<file path="src/rtl/dmem_port_arbiter.sv">
// dmem_port_arbiter
// Shares one single-port data RAM between the processor data port (port 0,
// priority) and the debug/DMA loader (port 1). One access is granted per
// cycle. The granted port's address, write data and write enable are muxed
// onto the RAM. The 1-cycle read-data valid is routed back to the port that
// issued the read. Port 1 is force-granted after MAX_WAIT cycles of waiting,
// and it may hold the grant for up to BURST_MAX cycles with p1_lock_i.
//
// Optional build macro: DMEM_ARB_RR_EN. When it is defined, round-robin
// replaces fixed port-0 priority for contention that is not decided by the
// lock or starvation rules.
//
// Ports:
//   clk_i, rst_i                      clock (rising), async active-high reset
//   p0_req_i/we_i/addr_i/wdata_i      port 0 request bundle
//   p0_gnt_o (comb), p0_rvalid_o, p0_rdata_o
//   p1_req_i/we_i/lock_i/addr_i/wdata_i  port 1 request bundle
//   p1_gnt_o (comb), p1_rvalid_o, p1_rdata_o
//   mem_addr_o, mem_wdata_o, mem_wr_o, mem_rdata_i  RAM side
module dmem_port_arbiter #(
    parameter int unsigned AW        = 16,
    parameter int unsigned DW        = 16,
    parameter int unsigned MAX_WAIT  = 4,
    parameter int unsigned BURST_MAX = 8
) (
    input  logic          clk_i,
    input  logic          rst_i,
    input  logic          p0_req_i,
    input  logic          p0_we_i,
    input  logic [AW-1:0] p0_addr_i,
    input  logic [DW-1:0] p0_wdata_i,
    output logic          p0_gnt_o,
    output logic          p0_rvalid_o,
    output logic [DW-1:0] p0_rdata_o,
    input  logic          p1_req_i,
    input  logic          p1_we_i,
    input  logic          p1_lock_i,
    input  logic [AW-1:0] p1_addr_i,
    input  logic [DW-1:0] p1_wdata_i,
    output logic          p1_gnt_o,
    output logic          p1_rvalid_o,
    output logic [DW-1:0] p1_rdata_o,
    output logic [AW-1:0] mem_addr_o,
    output logic [DW-1:0] mem_wdata_o,
    output logic          mem_wr_o,
    input  logic [DW-1:0] mem_rdata_i
);

    localparam int unsigned WAIT_W  = $clog2(MAX_WAIT + 1);
    localparam int unsigned BURST_W = $clog2(BURST_MAX + 1);

    logic               lock_q, lock_d;
    logic [BURST_W-1:0] burst_cnt_q, burst_cnt_d;
    logic [WAIT_W-1:0]  wait_cnt_q, wait_cnt_d;
    logic               rv0_q, rv0_d;
    logic               rv1_q, rv1_d;
`ifdef DMEM_ARB_RR_EN
    logic               last_gnt_q, last_gnt_d;
`endif

    logic gnt0_c, gnt1_c;
    logic lock_hold_c, starve_c;

    // Grant decision: lock hold, then starvation, then p0/p1 arbitration.
    always_comb begin
        gnt0_c      = 1'b0;
        gnt1_c      = 1'b0;
        lock_hold_c = lock_q & p1_req_i & (burst_cnt_q < BURST_W'(BURST_MAX));
        starve_c    = p1_req_i & (wait_cnt_q == WAIT_W'(MAX_WAIT));
        if (rst_i) begin
            gnt0_c = 1'b0;
            gnt1_c = 1'b0;
        end else if (lock_hold_c || starve_c) begin
            gnt1_c = 1'b1;
`ifdef DMEM_ARB_RR_EN
        end else if (p0_req_i && p1_req_i) begin
            // The port that was not granted last wins the contention.
            gnt0_c = last_gnt_q;
            gnt1_c = ~last_gnt_q;
`endif
        end else if (p0_req_i) begin
            gnt0_c = 1'b1;
        end else if (p1_req_i) begin
            gnt1_c = 1'b1;
        end
    end

    // Next-state for the wait/lock/burst counters and read-valid pipeline.
    always_comb begin
        wait_cnt_d  = '0;
        lock_d      = 1'b0;
        burst_cnt_d = '0;
        rv0_d       = gnt0_c & ~p0_we_i;
        rv1_d       = gnt1_c & ~p1_we_i;
        if (p1_req_i && !gnt1_c) begin
            wait_cnt_d = (wait_cnt_q == WAIT_W'(MAX_WAIT)) ? wait_cnt_q
                                                            : wait_cnt_q + WAIT_W'(1);
        end
        // Any cycle without a locked p1 grant ends the lock.
        if (gnt1_c && p1_lock_i) begin
            lock_d      = 1'b1;
            burst_cnt_d = (burst_cnt_q == BURST_W'(BURST_MAX)) ? burst_cnt_q
                                                                : burst_cnt_q + BURST_W'(1);
        end
    end

`ifdef DMEM_ARB_RR_EN
    // Remember the last granted port for round-robin.
    always_comb begin
        last_gnt_d = last_gnt_q;
        if (gnt0_c) begin
            last_gnt_d = 1'b0;
        end else if (gnt1_c) begin
            last_gnt_d = 1'b1;
        end
    end
`endif

    // State registers.
    always_ff @(posedge clk_i or posedge rst_i) begin
        if (rst_i) begin
            lock_q      <= 1'b0;
            burst_cnt_q <= '0;
            wait_cnt_q  <= '0;
            rv0_q       <= 1'b0;
            rv1_q       <= 1'b0;
        end else begin
            lock_q      <= lock_d;
            burst_cnt_q <= burst_cnt_d;
            wait_cnt_q  <= wait_cnt_d;
            rv0_q       <= rv0_d;
            rv1_q       <= rv1_d;
        end
    end

`ifdef DMEM_ARB_RR_EN
    // Reset to port 1 so that port 0 wins the first contention.
    always_ff @(posedge clk_i or posedge rst_i) begin
        if (rst_i) begin
            last_gnt_q <= 1'b1;
        end else begin
            last_gnt_q <= last_gnt_d;
        end
    end
`endif

    // RAM-side mux; the bus is driven to zero when no port is granted.
    always_comb begin
        mem_addr_o  = '0;
        mem_wdata_o = '0;
        mem_wr_o    = 1'b0;
        if (gnt0_c) begin
            mem_addr_o  = p0_addr_i;
            mem_wdata_o = p0_wdata_i;
            mem_wr_o    = p0_we_i;
        end else if (gnt1_c) begin
            mem_addr_o  = p1_addr_i;
            mem_wdata_o = p1_wdata_i;
            mem_wr_o    = p1_we_i;
        end
    end

    assign p0_gnt_o    = gnt0_c;
    assign p1_gnt_o    = gnt1_c;
    assign p0_rvalid_o = rv0_q;
    assign p1_rvalid_o = rv1_q;
    assign p0_rdata_o  = mem_rdata_i;
    assign p1_rdata_o  = mem_rdata_i;

endmodule
</file>
<file path="config.mk">
export PLATFORM = ihp-sg13g2
export DESIGN_NAME = dmem_port_arbiter
export DESIGN_NICKNAME = d
export VERILOG_FILES = /design/src/rtl/dmem_port_arbiter.sv
export SDC_FILE = /design/constraint.sdc
export NUM_CORES = 1
export LEC_CHECK = 0
export BUFFER_PORTS_ARGS = -buffer_cell sg13g2_buf_2
export CELL_PAD_IN_SITES_DETAIL_PLACEMENT = 0
export CELL_PAD_IN_SITES_GLOBAL_PLACEMENT = 2
export CORE_ASPECT_RATIO = 2
export CORE_UTILIZATION = 19
export CTS_CLUSTER_SIZE = 8
export DETAILED_ROUTE_END_ITERATION = 16
export PLACE_DENSITY_LB_ADDON = 0.1
export SETUP_SLACK_MARGIN = 0.3
export SLEW_MARGIN = 15
export SYNTH_ARGS = -nofsm -noshare
export SYNTH_HDL_FRONTEND = slang
export SYNTH_SLANG_ARGS = --single-unit
export TNS_END_PERCENT = 20
</file>
<file path="constraint.sdc">
create_clock -name clk_i -period 1.2 [get_ports clk_i]
set_clock_uncertainty 0.05 [all_clocks]
set_input_delay 0.06 -clock clk_i [delete_from_list [all_inputs] [get_ports clk_i]]
set_output_delay 0.06 -clock clk_i [all_outputs]
set_load 0.05 [all_outputs]
</file>
* Yosys cells after proc, flatten, opt, wreduce, memory -nomap -nowiden
Index checks and enable logic that the tools add are counted.
Word-level totals: bits in registers 10, latch bits 0, memory bits (writable) 0, ROM bits 0, bits of input ports 87, output and inout port bits 69, word-level logic and storage cells 41, memories 0
Cells by class: add/sub/neg operators 2, $mul 0, divide/modulo/power cells 0, magnitude comparators 1, equal/unequal tests 4, shift operators 0, mux-type cells 18, bitwise operators 7, reductions and logical operators 4
Operators by type and width (number):
- 2-to-1 mux 16 bit | 4
- 2-to-1 mux 1 bit | 10
- 2-to-1 mux 4 bit | 2
- 2-to-1 mux 3 bit | 2
- AND 1 bit | 5
- adder 4 x 1 -> 4 bit, second input constant | 1
- equality test 4 bit, second input constant | 1
- less-than comparator 4 bit, second input constant | 1
- inequality test 2 bit, second input constant | 2
- adder 3 x 1 -> 3 bit, second input constant | 1
- equality test 3 bit, second input constant | 1
- logical AND 1 bit | 2
- inverter 1 bit | 2
- logical NOT 1 bit | 1
- logical OR 1 bit | 1

* Depth between registers and ports, before layout
Gate-level depths: netlist of the first run.
word-level depth 8, mapped depth 6, depth with buffers taken out 4

* Worst setup path after synthesis of the first run
OpenSTA, ideal clock, no wires.
kind flip-flop to output port, start point reg wait_cnt_q[2], end point out p0_gnt_o, data arrival time 1092 ps, required time 1090 ps, path slack -2 ps, cell stages (with the launch flop) 7, buffers on the path 2, cells stage by stage dfrbpq_1 nor2b_1 a221oi_1 nor2b_2 buf_8 buf_16 nor2b_1
Between the ends: longest elaborated chain between the ends 5
Ends and longest elaborated chain:
- from (decl) | line 54 | logic [WAIT_W-1:0] wait_cnt_q, wait_cnt_d;
- from (signal assigned) | line 130 | wait_cnt_q <= wait_cnt_d;
- equality test 3 bit | line 69 | starve_c = p1_req_i & (wait_cnt_q == WAIT_W'(MAX_WAIT));
- AND 1 bit | line 69
- logical OR 1 bit | line 73 | end else if (lock_hold_c || starve_c) begin
- 2-to-1 mux 1 bit | line 73
- 2-to-1 mux 1 bit | line 70 | if (rst_i) begin
- to (decl) | line 32 | output logic p0_gnt_o,
Every way passes these cells.

* Final worst setup path of the first run
start point reg wait_cnt_q[2], end point out mem_addr_o[11]
Between the ends: longest elaborated chain between the ends 7, elaborated cells between the ends (all ways) 9, those cells by class eq/ne: 1; mux: 6; bitwise: 1; reduce/logical: 1
Ends and longest elaborated chain:
- equality test 3 bit * | line 69
- AND 1 bit * | line 69
- logical OR 1 bit * | line 73
- 2-to-1 mux 1 bit | line 73
- 2-to-1 mux 1 bit | line 70
- 2-to-1 mux 16 bit | line 156 | end else if (gnt1_c) begin
- 2-to-1 mux 16 bit * | line 152 | if (gnt0_c) begin
- to (decl) | line 43 | output logic [AW-1:0] mem_addr_o,
Every way passes the cells marked *; elsewhere a longest branch is shown, timed or not.

==> results.ini, run 1 <==
[outcome]
outcome = finished with violations
violations = negative setup slack

[grt]
grt_max_degree = 9
grt_overflow_total = 0
grt_pass1_vias = 1549
antenna_found_initial = 0
grt_first_pass_wirelength_mm = 12.7
grt.total_usage_pct = 5.41

[timing]
finalHoldViolCount = 0
finalCritPeriodShare_pct = 103
fin_tns_setup_ns = -0.638
drv_fanout = 0
final-max-slew-violation-count = 0
min_period_ns = 1.23
layout_setup_ws_ns = -0.0336
max_freq_mhz = 811
setup_viol = 27
rsz0062_at_grt = yes
worst_pin_slew_ns = 0.214
slew_headroom_pct = 91.5

[power]
power_density_mw_per_mm2 = 337
p_sw_mw = 0.362
p_seq_share_pct = 34.3
vdd_drop_max_v = 0.00151
p_clk_share_pct = 19.9
leakage_nw = 554
p_int_mw = 1.01
swShare_pct = 26.5
comb_power_share_pct = 45.8
finalPower_mw = 1.37

[logic_synthesis]
synth_fp_nets = 272
synth_cell_type_count = 20
synth_seq_cells = 10
synthesis.area_mm2 = 0.00243
yosys.area_share.xor_xnor_pct = 2.98
ys_seq_area_share_pct = 20.1
muxShareOfSynthArea_pct = 24.6
synth.avg_cell_area_um2 = 13.2
synth_cells = 185
synth_warnings = 1
synth_compound_area_share_pct = 0.969
synth-simple-area-share_pct = 31.7
synth_comb_area_leader = simple AND/OR/NAND/NOR gates

[floorplanning]
die_w_um = 115
dieArea_mm2 = 0.0224
rows = 41
taps = 0
core_mm2 = 0.0123
initial_core_util_pct = 19.7
die_y_um = 195
pin_count = 156

[route]
viasPerCell = 5.04
wl_per_cell_um = 31.7
wl_mm = 8.97
metal2Wirelength_mm = 5.71
dr.first_iter.drc_count = 75
drc = 0
route.metal4.wl_um = 164
num_vias = 1427
wl_metal3_mm = 3.09
ant_nets = 0
drtPass1Iterations = 4

[worst_setup_path]
reg2reg_slack_ns = 0.02
worstPathCellList = nor2b_2 > a221oi_1 > nor2b_2 > buf_8 > buf_16 > mux2_1 > buf_8
cp_top_family = buffers and inverters
endpoint_kind = primary output
cp.arrival_ns = 1.12
worstPathRequired_ns = 1.09
slowest_delay_ns = 0.20
critPathSlowestCell = a221oi_1
crit_type = reg -> out
crit_path_start_kind = register
critPathBufInv = 3
worstPathMaxFanout = 8

[final_layout]
design_area_mm2 = 0.00406
n_fill_cell = 875
area_delta_synth_final_pct = 67.0
num_antenna_cells = 0
finalNetCount = 372
final_util_pct = 32.9
drive_above_1_share_pct = 55.8

[clock_tree]
cts_tree = done
clockBufferDepth = 2
clk_pin_slew_ns = 0.03
clockRootBuffer = buf_8
clk_latency_ns = 0.12
cts_sinks = 10
h-tree-depth = 1
numCtsBuffers = 3

[hold_path]
hold_class = in -> reg

[job]
maxCapViolCount = 0

[placed_design]
io_buffers = 107
pre_cts_slack_ns = 0.0166
gp_congestion = 0.605
hpwl_mm = 7.74
postPlaceCellArea_mm2 = 0.00331

[cell families after synthesis]
| group | after synthesis |
|---|---|
| and+or+nand+nor | 86 |
| xor gates and xnor gates | 5 |
| muxes | 33 |
| DFF | 10 |
| buffers and inverters | 49 |
| AOI/OAI and AO/OA | 2 |
[layout by cell type, fill, tap and decap left out, drive strengths merged, types with 2 or more instances in the layout]
cell	n
xnor2	3
nor2	7
buf	141
dfrbpq	10
nand2	3
mux2	33
inv	6
nor2b	36
nor3	4
and2	33
xor2	2
[routing by layer]
layer,GRT usage [%],share of wire [%]
Metal2,15.5,64
Metal3,6.66,35
Metal4,0.219,1.8
Metal5,0,0
[Yosys cell counts]
library cell	count	area, µm²
inv_1	6	32.7
buf_16	3	136
and2_1	33	299
nor3_1	4	36.3
nor2b_2	1	12.7
buf_1	38	276
mux2_1	33	599
nand3_1	1	9.07
a221oi_1	1	14.5
buf_2	1	9.07
nor2b_1	35	318
nand2_1	3	21.8
dfrbpq_1	10	490
nor2_1	7	50.8
o21ai_1	1	9.07
xnor2_1	3	43.5
xor2_1	2	29.0
nor4_1	1	10.9
or3_1	1	12.7
buf_8	1	23.6
[worst reg2reg max path, delay by kind of cell (launching register included)]
family	cells	stage delay, ns
buffers and inverters	4	0.34
and+or+nand+nor	2	0.18
DFF	1	0.17
AOI/OAI and AO/OA	2	0.31
[worst paths after layout]
kind                           startpoint        endpoint  cells past startpoint
max                         wait_cnt_q[2]  mem_addr_o[11]                      7
min                               p0_we_i     p0_rvalid_o                      2
max reg2reg                 wait_cnt_q[2]   wait_cnt_q[0]                      8
min reg2reg                burst_cnt_q[0]  burst_cnt_q[0]                      1
max in group asynchronous           rst_i  burst_cnt_q[2]                      5
min in group asynchronous           rst_i   wait_cnt_q[1]                      4
[state kept, by name, indices dropped and copies added (netlist names)]
name         count
p0_rvalid_o      1
lock_q           1
wait_cnt_q       3
burst_cnt_q      4
p1_rvalid_o      1
[timing repair]
item                                    4_1_cts  5_1_grt
pin swaps                                    13        2
hold buffers                                  0        0
setup buffers                                 7        0
endpoints found under the setup margin       44       45
gates resized for setup                      80        2
[metrics by stage]
step / hold slack (ns) / instances
detailed placement: 0.0703 / 273
finish: 0.00957 / 283
floorplan: 0.0687 / 185
global placement: 0.0703 / 273
global route: 0.0102 / 283
CTS: 0.00247 / 283
[cell type report]
type                            instances  area [µm²]  share of cell area, %
Timing Repair Buffer                  138        1930                   47.5
Multi-Input combinational cell        126        1530                   37.8
Clock buffer                            3        70.8                   1.74
Sequential cell                        10         492                   12.1
Inverter                                6        34.5                  0.849
[power by group through the flow]
stage / combinational (mW) / clock (mW) / sequential (mW)
after floorplan: 0.429 / 0 / 0.476
after global placement: 0.497 / 0 / 0.472
after detailed placement: 0.494 / 0 / 0.472
after CTS: 0.630 / 0.276 / 0.470
after global routing: 0.663 / 0.289 / 0.470
final: 0.628 / 0.272 / 0.470
Note: power is estimated with default switching activity, not from simulation.
==> run 2, diff against run 1 <==
==> constraint.sdc (replaced) <==
create_clock -name clk_i -period 1.2 [get_ports clk_i]
set_clock_uncertainty 0.05 [all_clocks]
set_input_delay 0 -clock clk_i [delete_from_list [all_inputs] [get_ports clk_i]]
set_output_delay 0 -clock clk_i [all_outputs]
set_load 0.05 [all_outputs]
==> run 2 against run 1 <==
The run now ends clean. Sequential cell count stayed put. Sequential power is essentially flat. Highest routed layer unchanged. Clock power decreased by 2%. Hold slack improved by 0.027 ns. Design area increased by 3.6%. Cell count increased by 4.6%. Critical path depth unchanged. Total power is 7.2% higher. Fmax is 7.8% higher.
==> results.ini, run 2 (same netlist as run 1, synthesis figures left out) <==
[timing]
max_freq_mhz = 874
min_period_ns = 1.14
final-max-slew-violation-count = 0
finalHoldViolCount = 0
rsz0062_at_grt = yes
fin_tns_setup_ns = 0
drv_fanout = 0
setup_viol = 0
finalCritPeriodShare_pct = 95.4
slew_headroom_pct = 81.9
layout_setup_ws_ns = 0.0554
worst_pin_slew_ns = 0.453

[worst_setup_path]
slowest_delay_ns = 0.19
crit_type = reg -> out
critPathSlowestCell = mux2_2
worstPathRequired_ns = 1.15
r2r_start = wait_cnt_q[2]
crit_path_start_kind = register
r2r_end = wait_cnt_q[0]
endpoint = mem_wdata_o[5]
worstPathMaxFanout = 8
endpoint_kind = primary output
worstPathCellList = nor2b_2 > a221oi_1 > nor2b_2 > buf_2 > buf_8 > mux2_2 > buf_8
cp.arrival_ns = 1.09
startpoint = wait_cnt_q[2]
r2r_cells = 5
reg2reg_slack_ns = 0.18

[clock_tree]
h-tree-depth = 1
clockRootBuffer = buf_8
numCtsBuffers = 3
clockBufferDepth = 2
cts_tree = done
clk_latency_ns = 0.12
cts_sinks = 10
clk_pin_slew_ns = 0.02

[final_layout]
finalNetCount = 385
top_regs = burst_cnt_q: 4 flops, wait_cnt_q: 3 flops
drive_above_1_share_pct = 52.7
num_antenna_cells = 0
layout_commonest_cell = buf_2
largest_reg_flops = 4
final_util_pct = 34.1
area_delta_synth_final_pct = 73.0
regMostFlops = burst_cnt_q
mostFrequentLayoutCells = buf_2 (77), buf_8 (42), and2_1 (33), nor2b_1 (33), mux2_2 (28)

[route]
dr.first_iter.drc_count = 55
viasPerCell = 4.74
maxUsedRoutingLayer = Metal4
route.metal4.wl_um = 84
ant_nets = 0
drc = 0
wl_per_cell_um = 32.5
num_vias = 1404
drtPass1Iterations = 4
wl_mm = 9.63
wl_metal3_mm = 3.48
metal2Wirelength_mm = 6.07

[placed_design]
io_buffers = 107
gp_congestion = 0.574
hpwl_mm = 7.59
pre_cts_slack_ns = 0.0501

[power]
vdd_drop_max_v = 0.00386
p_seq_share_pct = 32.2
finalPower_mw = 1.47
swShare_pct = 30.8
power_density_mw_per_mm2 = 349
p_int_mw = 1.02
leakage_nw = 551
p_sw_mw = 0.452
comb_power_share_pct = 49.7
p_clk_share_pct = 18.1

[hold_path]
hold_class = in -> reg

[outcome]
outcome = finished, final reports clean

[grt]
antenna_found_initial = 0
grt_first_pass_wirelength_mm = 13.8
grt_pass1_vias = 1588
grt_max_degree = 9
grt_overflow_total = 0
grt.total_usage_pct = 5.85

[floorplanning]
pin_count = 156
core_mm2 = 0.0123
initial_core_util_pct = 19.7
rows = 41
die_y_um = 195
taps = 0
dieArea_mm2 = 0.0224
die_w_um = 115

[job]
maxCapViolCount = 0

-- run 2: cell types whose count changed in the layout (fill, tap and decap cells not counted), sizes merged --
cell         before  now
buf             141  136
dlygate4sd3       0   18
-- run 2: power groups by stage --
stage	logic [mW]	registers [mW]	clock network [mW]
floorplan	0.429	0.476	0
global placement	0.476	0.474	0
detailed placement	0.474	0.474	0
CTS	0.736	0.472	0.271
global route	0.767	0.474	0.281
finish	0.730	0.473	0.266
-- run 2: metrics by stage --
step | instances | hold WS (ns) | cell area (µm²)
after CTS | 295 | 0.0347 | 4200
after global routing | 296 | 0.0539 | 4210
after global placement | 269 | -0.0497 | 3210
after floorplan | 185 | 0.00872 | 2490
after detailed placement | 269 | -0.0497 | 3210
final | 296 | 0.0369 | 4210
-- run 2: final cells by class --
cell class                      count  area, µm²
Clock buffer                        3       70.8
Fill cell                         844       8140
Inverter                            6       36.3
Multi-Input combinational cell    126       1530
Sequential cell                    10        494
Timing Repair Buffer              151       2070
-- run 2: worst min-delay path by stage --
stage	start	slack, ns	cells after the start	end
final	p1_req_i	0.04	3	p1_rvalid_o
after global routing	p1_req_i	0.05	3	p1_rvalid_o
after CTS	p1_req_i	0.03	3	p1_rvalid_o
after detailed placement	mem_rdata_i[14]	-0.05	0	p0_rdata_o[14]
after global placement	mem_rdata_i[14]	-0.05	0	p0_rdata_o[14]
after floorplan	p1_we_i	0.009	1	p1_rvalid_o
-- run 2: critical path: cells and delay by family, from the launching register on --
family | cells | cell delay (ns)
AOI/OAI and AO/OA | 1 | 0.09
buffers and inverters | 3 | 0.29
DFF | 1 | 0.17
muxes | 1 | 0.19
and+or+nand+nor | 2 | 0.23
-- run 2: timing repair --
action / CTS / global route
pin swaps: 2 / 1
endpoints found under the hold margin: 34 / 0
gates resized for setup: 82 / 1
hold buffers: 18 / 0
setup buffers: 5 / 1
endpoints found under the setup margin: 44 / 44
-- run 2: metal layers --
| layer | vias to the layer above | global-route usage, % |
|---|---|---|
| Metal2 | 604 | 16.5 |
| Metal5 | - | 0 |
| Metal4 | 0 | 0.0398 |
| Metal3 | 14 | 7.59 |
| Metal1 | 786 | - |
==> run 3, diff against run 2 <==
- CORE_ASPECT_RATIO: 2 -> 1.2
==> run 3 against run 2 <==
Die area shrank 2.0%. Wire length shrank 8.3%. Global-route usage down 0.51 points. Sequential power hardly changed. Register-to-register slack worse by 0.15 ns. Setup slack lost 0.053 ns. Largest power group unchanged.
==> results.ini, run 3 (same netlist as run 1, synthesis figures left out) <==
[power]
comb_power_share_pct = 54.0
vdd_drop_max_v = 0.00353
p_int_mw = 0.936
p_seq_share_pct = 34.1
leakage_nw = 553
swShare_pct = 32.0
power_density_mw_per_mm2 = 321
p_sw_mw = 0.441
p_clk_share_pct = 11.9

[floorplanning]
dieArea_mm2 = 0.0220
die_w_um = 138
core_mm2 = 0.0124
die_y_um = 159
rows = 32
pin_count = 156
initial_core_util_pct = 19.6
taps = 0

[final_layout]
drive_above_1_share_pct = 52.6
num_antenna_cells = 0
area_delta_synth_final_pct = 76.1
regMostFlops = burst_cnt_q
top_regs = burst_cnt_q: 4 flops, wait_cnt_q: 3 flops
mostFrequentLayoutCells = buf_2 (77), buf_8 (41), and2_1 (33), nor2b_1 (33), mux2_2 (28)
finalNetCount = 391
largest_reg_flops = 4
layoutNonFillerInstCount = 302
n_fill_cell = 833
layout_commonest_cell = buf_2

[timing]
worst_pin_slew_ns = 0.446
finalCritPeriodShare_pct = 99.8
rsz0062_at_grt = yes
min_period_ns = 1.20
setup_viol = 0
worst_hold_slack_ns = 0.0533
slew_headroom_pct = 82.2
finalHoldViolCount = 0
drv_fanout = 0
final-max-slew-violation-count = 0
fin_tns_setup_ns = 0
max_freq_mhz = 835

[route]
viasPerCell = 4.79
num_vias = 1446
ant_nets = 0
drc = 0
drtPass1Iterations = 4
wl_mm = 8.83
wl_per_cell_um = 29.2
dr.first_iter.drc_count = 72

[hold_path]
holdPathStages = 4
holdPathEnd = lock_q
hold_class = in -> reg
hp-start = p1_lock_i

[clock_tree]
clk_latency_ns = 0.17
h-tree-depth = 1
cts_tree = done
clk_pin_slew_ns = 0.04
numCtsBuffers = 3
cts_sinks = 10
clockRootBuffer = buf_4
clockBufferDepth = 2

[outcome]
outcome = finished, final reports clean

[grt]
grt_max_degree = 9
antenna_found_initial = 0
grt.total_usage_pct = 5.34
grt_first_pass_wirelength_mm = 12.9
grt_overflow_total = 0
grt_pass1_vias = 1601

[worst_setup_path]
slowest_delay_ns = 0.19
r2r_start = wait_cnt_q[2]
endpoint_kind = primary output
r2r_cells = 8
worstPathMaxFanout = 8
crit_path_start_kind = register
reg2reg_slack_ns = 0.03
worstPathCellList = nor2b_2 > a221oi_1 > nor2b_2 > buf_8 > buf_8 > mux2_1 > buf_8
path_common_cell = buf_8
cp_top_family = buffers and inverters
worstPathRequired_ns = 1.15
critPathSlowestCell = a221oi_1
crit_type = reg -> out
cp.arrival_ns = 1.15
critPathBufInv = 3
r2r_end = burst_cnt_q[0]

[job]
maxCapViolCount = 0

[placed_design]
gp_congestion = 0.571
io_buffers = 107
post-place-cells = 271
hpwl_mm = 7.03

run 3: worst max path at each step:
stage,start,end,cells after the start
floorplan,wait_cnt_q[2],p0_rvalid_o,6
global placement,wait_cnt_q[2],mem_wdata_o[2],7
detailed placement,wait_cnt_q[2],mem_wdata_o[7],7
CTS,wait_cnt_q[2],mem_addr_o[9],7
global route,wait_cnt_q[2],mem_wdata_o[6],7
finish,wait_cnt_q[2],mem_addr_o[12],7
run 3: per-layer routing:
layer	vias to the layer above	track usage, %	routed length [µm]
Metal4	0	0.0421	67
Metal5	-	0	0
Metal3	20	7.32	3390
Metal1	798	-	-
Metal2	628	15.0	5370
run 3: tightest hold or removal path: stages:
cell	delay (ns)
buf_2	0.06
inv_1	0.03
or3_2	0.12
inv_1	0.04
run 3: power groups by stage:
stage                     Sequential [mW]  Clock [mW]  Combinational, mW
after floorplan                     0.476           0              0.429
after global placement              0.474           0              0.471
after detailed placement            0.474           0              0.467
after CTS                           0.470       0.166              0.720
after global routing                0.471       0.179              0.781
final                               0.470       0.164              0.743
run 3: final cells by class:
| type | instances | area (µm²) | area share, % |
|---|---|---|---|
| timing repair buffer | 157 | 2180 | 50.8 |
| multi-input combinational | 126 | 1540 | 35.9 |
| sequential | 10 | 494 | 11.5 |
| clock buffer | 3 | 43.5 | 1.02 |
| inverter | 6 | 34.5 | 0.804 |
run 3: timing repair:
| action | CTS | global route |
|---|---|---|
| pin swaps | 1 | 5 |
| hold buffers | 21 | 0 |
| setup buffers | 6 | 1 |
| gates resized for setup | 75 | 18 |
| endpoints found under the hold margin | 35 | 0 |
| endpoints found under the setup margin | 44 | 45 |
run 3: per-stage QoR:
step | setup WS [ns] | power (mW) | util [%] | cell area [µm²]
5_1_grt | -0.0831 | 1.43 | 34.5 | 4290
3_3_place_gp | 0.0453 | 0.945 | 25.8 | 3210
3_5_place_dp | 0.0323 | 0.941 | 25.8 | 3210
2_1_floorplan | 0.154 | 0.905 | - | 2490
6_report | 0.00207 | 1.38 | 34.5 | 4290
4_1_cts | 0.00815 | 1.36 | 33.3 | 4140
